--- config.mk ---
export PLATFORM = ihp-sg13g2
export DESIGN_NAME = sm_rx
export DESIGN_NICKNAME = d
export VERILOG_FILES = /design/src/rtl/sm_rx_pkg.sv /design/src/rtl/sm_rx_shr.sv /design/src/rtl/sm_rx.sv
export SDC_FILE = /design/constraint.sdc
export NUM_CORES = 1
export LEC_CHECK = 0
export BUFFER_PORTS_ARGS = -buffer_cell sg13g2_buf_4
export CELL_PAD_IN_SITES_DETAIL_PLACEMENT = 0
export CELL_PAD_IN_SITES_GLOBAL_PLACEMENT = 1
export CORE_UTILIZATION = 30
export CTS_CLUSTER_SIZE = 7
export DETAILED_ROUTE_END_ITERATION = 16
export PLACE_DENSITY_LB_ADDON = 0.1
export SYNTH_ARGS = -nofsm -noshare
export SYNTH_HDL_FRONTEND = slang
export SYNTH_SLANG_ARGS = --single-unit
--- constraint.sdc ---
create_clock -name clk -period 2.7 [get_ports clk]
set_clock_uncertainty 0.2 [all_clocks]
set_input_delay 0.135 -clock clk [delete_from_list [all_inputs] [get_ports clk]]
set_output_delay 0.135 -clock clk [all_outputs]
set_load 0.005 [all_outputs]
--- src/rtl/sm_rx_pkg.sv ---
// Shared constants for the serial-to-memory receiver: state codes, default widths
// and the terminal write address.
package sm_rx_pkg;

  localparam int DATA_W_DEF = 8;
  localparam int ADR_W_DEF  = 2;

  typedef logic [2:0] state_t;

  localparam logic [2:0] ST_IDLE  = 3'd0;
  localparam logic [2:0] ST_RDY   = 3'd1;
  localparam logic [2:0] ST_RCV   = 3'd2;
  localparam logic [2:0] ST_WRITE = 3'd3;
  localparam logic [2:0] ST_ERR   = 3'd4;
  localparam logic [2:0] ST_DONE  = 3'd5;

  localparam int DONE_ADR_DEF = (1 << ADR_W_DEF) - 1;

  // Last address written before the receiver parks in DONE.
  function automatic int last_adr(input int adr_w);
    return (1 << adr_w) - 1;
  endfunction

endpackage

--- src/rtl/sm_rx_shr.sv ---
// Serial-in parallel-out register: LSB-first bits enter at the MSB and move right,
// so after DATA_W shifts the first bit sits in bit 0.
module rx_shr
  import sm_rx_pkg::*;
#(
  parameter int DATA_W = DATA_W_DEF
) (
  input  logic              clk,
  input  logic              clr,
  input  logic              i_clear,
  input  logic              i_shift,
  input  logic              i_bit,
  output logic [DATA_W-1:0] o_data
);

  logic [DATA_W-1:0] r_data;

  always_ff @(posedge clk or posedge clr) begin
    if (clr) begin
      r_data <= '0;
    end else if (i_clear) begin
      r_data <= '0;
    end else if (i_shift) begin
      r_data <= {i_bit, r_data[DATA_W-1:1]};
    end
  end

  assign o_data = r_data;

endmodule

--- src/rtl/sm_rx.sv ---
// Serial word receiver that stores 2^ADR_W words into memory, then parks in DONE.
// Define SM_RX_VLD_CHK_EN to treat a tx_vld gap inside a word as a framing error.
module sm_rx
  import sm_rx_pkg::*;
#(
  parameter int DATA_W = DATA_W_DEF,
  parameter int ADR_W  = ADR_W_DEF
) (
  input  logic              clk,
  input  logic              clr,
  input  logic              rx_en,
  input  logic              tx_vld,
  input  logic              tx_data,
  output logic              rx_ready,
  output logic              wr_en,
  output logic [ADR_W-1:0]  wr_adr,
  output logic [DATA_W-1:0] wr_data,
  output logic              rx_finish,
  output logic              rx_err
);

  localparam int               CNT_W    = $clog2(DATA_W + 1);
  localparam logic [CNT_W-1:0] LAST_BIT = CNT_W'(DATA_W - 1);
  localparam logic [ADR_W-1:0] LAST_ADR = ADR_W'(last_adr(ADR_W));

  state_t            r_state;
  state_t            w_state_next;
  logic [ADR_W-1:0]  r_adr;
  logic [CNT_W-1:0]  r_cnt;
  logic              w_shift;
  logic              w_clear;
  logic [DATA_W-1:0] w_data;

  rx_shr #(
    .DATA_W (DATA_W)
  ) u_shr (
    .clk     (clk),
    .clr     (clr),
    .i_clear (w_clear),
    .i_shift (w_shift),
    .i_bit   (tx_data),
    .o_data  (w_data)
  );

  always_comb begin
    w_state_next = r_state;
    w_shift      = 1'b0;
    w_clear      = 1'b0;
    case (r_state)
      ST_IDLE: begin
        if (rx_en) w_state_next = ST_RDY;
      end
      ST_RDY: begin
        if (tx_vld) begin
          w_shift      = 1'b1;
          w_state_next = ST_RCV;
        end
      end
      ST_RCV: begin
        if (tx_vld) begin
          w_shift = 1'b1;
          if (r_cnt == LAST_BIT) w_state_next = ST_WRITE;
        end
`ifdef SM_RX_VLD_CHK_EN
        else begin
          w_clear      = 1'b1;
          w_state_next = ST_ERR;
        end
`endif
      end
      ST_WRITE: begin
        // Word is consumed this cycle; clearing now leaves a clean register for the next one.
        w_clear      = 1'b1;
        w_state_next = (r_adr == LAST_ADR) ? ST_DONE : ST_RDY;
      end
      ST_ERR:  w_state_next = ST_RDY;
      ST_DONE: w_state_next = ST_DONE;
      default: w_state_next = ST_IDLE;
    endcase
  end

  always_ff @(posedge clk or posedge clr) begin
    if (clr) begin
      r_state <= ST_IDLE;
      r_adr   <= '0;
      r_cnt   <= '0;
    end else begin
      r_state <= w_state_next;
      if (w_clear) begin
        r_cnt <= '0;
      end else if (w_shift) begin
        r_cnt <= r_cnt + 1'b1;
      end
      // Address saturates at the terminal value; DONE is reached instead of wrapping.
      if (r_state == ST_WRITE && r_adr != LAST_ADR) begin
        r_adr <= r_adr + 1'b1;
      end
    end
  end

  assign rx_ready  = (r_state == ST_RDY);
  assign wr_en     = (r_state == ST_WRITE);
  assign wr_adr    = r_adr;
  assign wr_data   = w_data;
  assign rx_finish = (r_state == ST_DONE);

`ifdef SM_RX_VLD_CHK_EN
  assign rx_err = (r_state == ST_ERR);
`else
  assign rx_err = 1'b0;
`endif

endmodule
==> reports/results.ini, run 1 <==
[routing]
vias_per_cell=5.336
drc=0
initialDrtViolationCount=37
wl_per_cell_um=21.95
wl_um=2414
first_pass_iters=4
vias=587
ant_nets=0

[placement]
gp_congestion=0.4710
port_buffers=17
dp.final_hpwl_um=1822

[critical_path]
path_max_fanout=8
start_kind=register
cp.arrival_ns=1.04
cpPeakStageDelay_ns=0.27
critPathKind=register to output port
path_cells=nand3b_1 > buf_1 > inv_1 > buf_4
cp_data_required_time_ns=2.37
critical_path.slowest_cell=dfrbpq_1
critPathCaptureType=output port
rrSetupSlack_ns=1.46

[logic_synthesis]
synth_area_leaders=dfrbpq_1, mux2_1, and2_1
synth_area_um2=1586
synth_seq_cells=17
synth_top_area_share_pct=52.52
yosys.area_share.simple_pct=20.14
synth_top_cell_by_area=dfrbpq_1
syn_inst=83
avgSynthCellArea_um2=19.11
synth_cell_types=25
synthMuxAreaShare_pct=12.59
synth-compound-area-share_pct=4.002
synth_comb_area_leader=simple AND/OR/NAND/NOR gates
synth_warnings=1
synth_nets=88
ys_seq_area_share_pct=52.52
synthTopCellsByCount=dfrbpq_1, and2_1, mux2_1
synth_ff_type=dfrbpq_1
synth_xor_area_share_pct=1.831
synth_most_common_cell=dfrbpq_1

[clock_network]
clkTransAtPathRegs_ns=0.04
cts.sinks=17
post_cts.repair.setup_buffers=0
h-tree-depth=2
clkLatencyLatePin_ns=0.18
cts-buffers-inserted=5
cts_tree=built
cts_max_path_buffers=2
cts_root_buffer=buf_4

[sta]
report.final.hold_viol_count=0
fin_crit_sh_pct=50.74
slew_headroom_pct=90.63
fmax_ghz=0.7299
setup_viol=0
setup_tns_ns=0
drv_fanout=0
min_period_ns=1.370
rsz0062_at_grt=false
slew_viol_final=0
tightest_slew_ns=0.2349

[global_route]
gr-total-overflow=0
use_metal2_pct=9.022
grt.total_usage_pct=3.422
antenna_found_initial=0
gr-usage-metal4_pct=0
grt_max_degree=9
first_global_vias=667
busiest_layer=Metal2
grt_pass1_wl_um=4060
metal3_usage_pct=5.137

[power_and_ir_drop]
power_leakage_nw=198.9
seqPwrFrac_pct=54.8
p_int_w=0.0007206
p_sw_w=0.0002202
max-vdd-ir-drop_mv=2.493
p_per_area_nw_per_um2=495.3
p_comb_share_pct=31.4
swShare_pct=23.40
pwr-share-clk_pct=13.8

[floorplanning]
taps=0
start_util_pct=32.37
core_area_um2=4899
die_w_um=107.7
rows=18
fp.dieArea_um2=11600
ioPinCount=19
die_h_um=107.7

[final_layout]
layout-drive-gt1-share_pct=20.91
nets=114
diodes=0
final_util_pct=38.78
area_growth_syn_to_layout_pct=19.79
fill_cells=313

[run]
drv_cap=0

[min_path]
hold_path.class=primary input to asynchronous set/reset pin

[run_status]
status=completed

-- worst paths after layout --
| path | from | endpoint | cells after the start |
|---|---|---|---|
| max | r_state[0] | wr_en | 4 |
| min | clr | r_cnt[0] | 2 |
| max reg2reg | r_state[0] | r_state[2] | 4 |
| min reg2reg | u_shr.o_data[5] | u_shr.o_data[4] | 1 |
| max in group asynchronous | clr | u_shr.o_data[7] | 3 |
| min in group clk | u_shr.o_data[5] | u_shr.o_data[4] | 1 |
-- power groups by stage --
| stage | combinational, W | clock (W) | sequential [W] |
|---|---|---|---|
| after floorplan | 0.000244 | 0 | 0.000498 |
| after detailed placement | 0.000298 | 0 | 0.000520 |
| final | 0.000295 | 0.000129 | 0.000516 |
| after CTS | 0.000302 | 0.000133 | 0.000518 |
| after global routing | 0.000330 | 0.000145 | 0.000527 |
| after global placement | 0.000298 | 0 | 0.000519 |
-- worst max-delay path: cells and delay by family, from the launching register on --
kind                   cells  cell delay [ns]
buffers and inverters      3             0.33
flip-flops                 1             0.27
AND/OR/NAND/NOR            1             0.25
-- sequential cells by signal, summed over array words and instances (netlist names) --
register,count
r_cnt,4
wr_adr,2
r_state,3
u_shr.o_data,8
-- layer usage --
metal   vias up  routed length (um)  share of wire [%]
Metal2      253                1319                 55
Metal4        0                  14               0.58
Metal3        2                1080                 45
Metal1      332                   -                  -
Metal5        -                   0                  0
-- placed cells by master (no fill, tap or decap) --
cell and count:
nand3_1 2, nand4_1 1, buf_1 5, a21oi_1 2, or2_1 1, or3_1 1, nor3_1 3, buf_4 22
xor2_1 1, nor2_1 4, nand3b_1 1, nor2b_1 4, inv_1 8, nand2_2 1, a21o_1 2, a22oi_1 1
tielo 1, mux2_1 11, nand2b_1 2, and2_1 14, nand2_1 1, xnor2_1 1, dlygate4sd3_1 3, o21ai_1 1
dfrbpq_1 17
-- cell families after synthesis --
group | Yosys count
mux | 11
xor+xnor | 2
simple gates | 35
compound gates | 6
buf+inv | 11
flops | 17
other cells | 1
-- stage by stage --
stage	hold slack (ns)	instance area (um^2)	std cells	worst slack (ns)	power, W
final	0.08385	1900	110	1.330	0.0009410
after global routing	0.1030	1900	110	1.202	0.001002
after CTS	0.09227	1900	110	1.302	0.0009530
after detailed placement	0.1226	1762	99	1.448	0.0008176
after global placement	0.1211	1762	99	1.455	0.0008173
after floorplan	0.05133	1586	83	1.688	0.0007427
-- timing repair --
item,in CTS,in global routing
resized for setup,0,0
hold buffers,3,0
hold endpoints to repair,3,0
-- final cells by class --
cell class	instances	area [um^2]	area share (%)
Inverter	5	27.22	1.433
Multi-Input combinational cell	54	611.5	32.19
Clock inverter	3	16.33	0.8596
Sequential cell	17	832.8	43.84
Clock buffer	5	72.58	3.820
Timing Repair Buffer	25	332.0	17.48
Tie cell	1	7.258	0.3820
Power figures use the tool's default switching activity.
==> inputs of run 2 (changes only) <==
clock period = 1.3 ns   (was 2.7 ns; I/O delays follow)
==> reports/results.ini, run 2 (same netlist as run 1, synthesis figures left out) <==
[run_status]
status=finished, violations left
violations=negative hold slack

[clock_network]
clkTransAtPathRegs_ns=0.04  ; about the same
post_cts.repair.setup_buffers=0  ; unchanged
cts.sinks=17  ; unchanged
hold_buffers=3  ; unchanged
cts_tree=built
cts-resized-gates=0  ; unchanged
clkLatencyLatePin_ns=0.19  ; about the same
h-tree-depth=2  ; unchanged
cts-buffers-inserted=5  ; unchanged
cts_max_path_buffers=2  ; unchanged
cts_root_buffer=buf_4

[power_and_ir_drop]
max-vdd-ir-drop_mv=5.339  ; +110%
power_leakage_nw=199.5  ; +0.32%
p_per_area_nw_per_um2=1027  ; +110%

[sta]
setup_tns_ns=0  ; unchanged
drv_fanout=0  ; unchanged
slew_viol_final=0  ; unchanged
rsz0062_at_grt=false
setup_viol=0  ; unchanged
slew_headroom_pct=93.91  ; +3.3 points
final.setup.worst_slack_ns=0.1064  ; -1.224 ns
fmax_ghz=0.8378
min_period_ns=1.194
tightest_slew_ns=0.1526  ; -0.08230 ns
fin_crit_sh_pct=91.81
report.final.hold_viol_count=4  ; +4
holdWs_ns=-0.01010  ; -0.09395 ns

[global_route]
grt_pass1_wl_um=3816  ; -6.0%
gr-total-overflow=0  ; unchanged
grt.total_usage_pct=3.274  ; -0.15 points
grt_max_degree=9  ; unchanged
first_global_vias=651  ; -2.4%
antenna_found_initial=0  ; unchanged

[min_path]
hold_path.class=primary input to asynchronous set/reset pin

[critical_path]
path_max_fanout=8  ; unchanged
cp.arrival_ns=0.93  ; -0.11 ns
r2r-end=u_shr.o_data[4]
critPathCaptureType=output port
rr_worst_depth=4  ; unchanged
worst_r2r_startpoint=r_state[0]
start_kind=register
rrSetupSlack_ns=0.12  ; -1.34 ns
cp_data_required_time_ns=1.03  ; -1.34 ns
critPathKind=register to output port

[floorplanning]
start_util_pct=32.37  ; unchanged
rows=18  ; unchanged
die_h_um=107.7  ; unchanged
die_w_um=107.7  ; unchanged
taps=0  ; unchanged
fp.dieArea_um2=11600  ; unchanged
core_area_um2=4899  ; unchanged
ioPinCount=19  ; unchanged

[routing]
vias=598  ; +1.9%
initialDrtViolationCount=39  ; +5.4%
wl_per_cell_um=21.42  ; -2.4%
ant_nets=0  ; unchanged
drc=0  ; unchanged
wl_um=2378  ; -1.5%
vias_per_cell=5.387  ; +0.96%
first_pass_iters=4  ; unchanged

[placement]
port_buffers=17  ; unchanged
dp.final_hpwl_um=1795  ; -1.5%
dp_cells=100  ; +1.0%
post-place-ws_ns=0.1330  ; -1.315 ns
gp_congestion=0.4853  ; +3.0%

[final_layout]
layout_common_cells=buf_4, dfrbpq_1, and2_1
largest_register_ffs=8  ; unchanged
diodes=0  ; unchanged
nets=115  ; +0.88%
ff_latch_area_um2=832.8  ; unchanged
multi_input_area_um2=611.5  ; unchanged
fill_cells=313  ; unchanged
area_growth_syn_to_layout_pct=20.48
final_cell_count_no_fill=111  ; +0.91%
layout-drive-gt1-share_pct=22.52  ; +1.6 points
final_common_cell=buf_4

[run]
drv_cap=0  ; unchanged

==> run 2: stage by stage <==
step	power, W	util [%]	cell area [um^2]	hold slack, ns
2_1_floorplan	0.001543	-	1586	-0.01867
3_3_place_gp	0.001701	36.19	1773	0.06152
3_5_place_dp	0.001701	36.19	1773	0.06312
4_1_cts	0.001983	39.00	1911	0.003904
5_1_grt	0.002080	39.00	1911	0.008149
6_report	0.001961	39.00	1911	-0.01010
==> run 2: metal layers <==
| layer | vias up | track usage (%) | routed length [um] |
|---|---|---|---|
| Metal1 | 338 | - | - |
| Metal2 | 260 | 8.090 | 1234 |
| Metal3 | 0 | 5.331 | 1143 |
| Metal4 | 0 | 0 | 0 |
| Metal5 | - | 0 | 0 |
==> run 2: how the worst max path moves through the flow <==
| stage | slack [ns] | end | from |
|---|---|---|---|
| floorplan | 0.29 | u_shr.o_data[1] | r_state[0] |
| global placement | 0.15 | u_shr.o_data[6] | r_state[0] |
| detailed placement | 0.13 | u_shr.o_data[6] | r_state[0] |
| CTS | 0.09 | wr_en | r_state[0] |
| global route | 0.009 | wr_en | r_state[0] |
| finish | 0.11 | wr_en | r_state[0] |
==> run 2: cell type report <==
| cell class | instances | share of cell area (%) |
|---|---|---|
| tie cells | 1 | 0.3799 |
| clock inverters | 3 | 0.8547 |
| multi-input cells | 54 | 32.00 |
| clock buffers | 5 | 3.799 |
| flip-flops and latches | 17 | 43.59 |
| repair buffers | 26 | 17.95 |
| inverters | 5 | 1.425 |
==> run 2: critical path, stage by stage (launching register included) <==
cell and delay, ns:
dfrbpq_1 0.27, nand3b_1 0.16, buf_1 0.17, inv_1 0.05, buf_4 0.09
==> run 2: power by group <==
group	internal, W	switching (W)	total [W]
Combinational	0.000394	0.000218	0.000611
Clock	0.000148	0.000129	0.000277
Sequential	0.000961	0.000112	0.00107
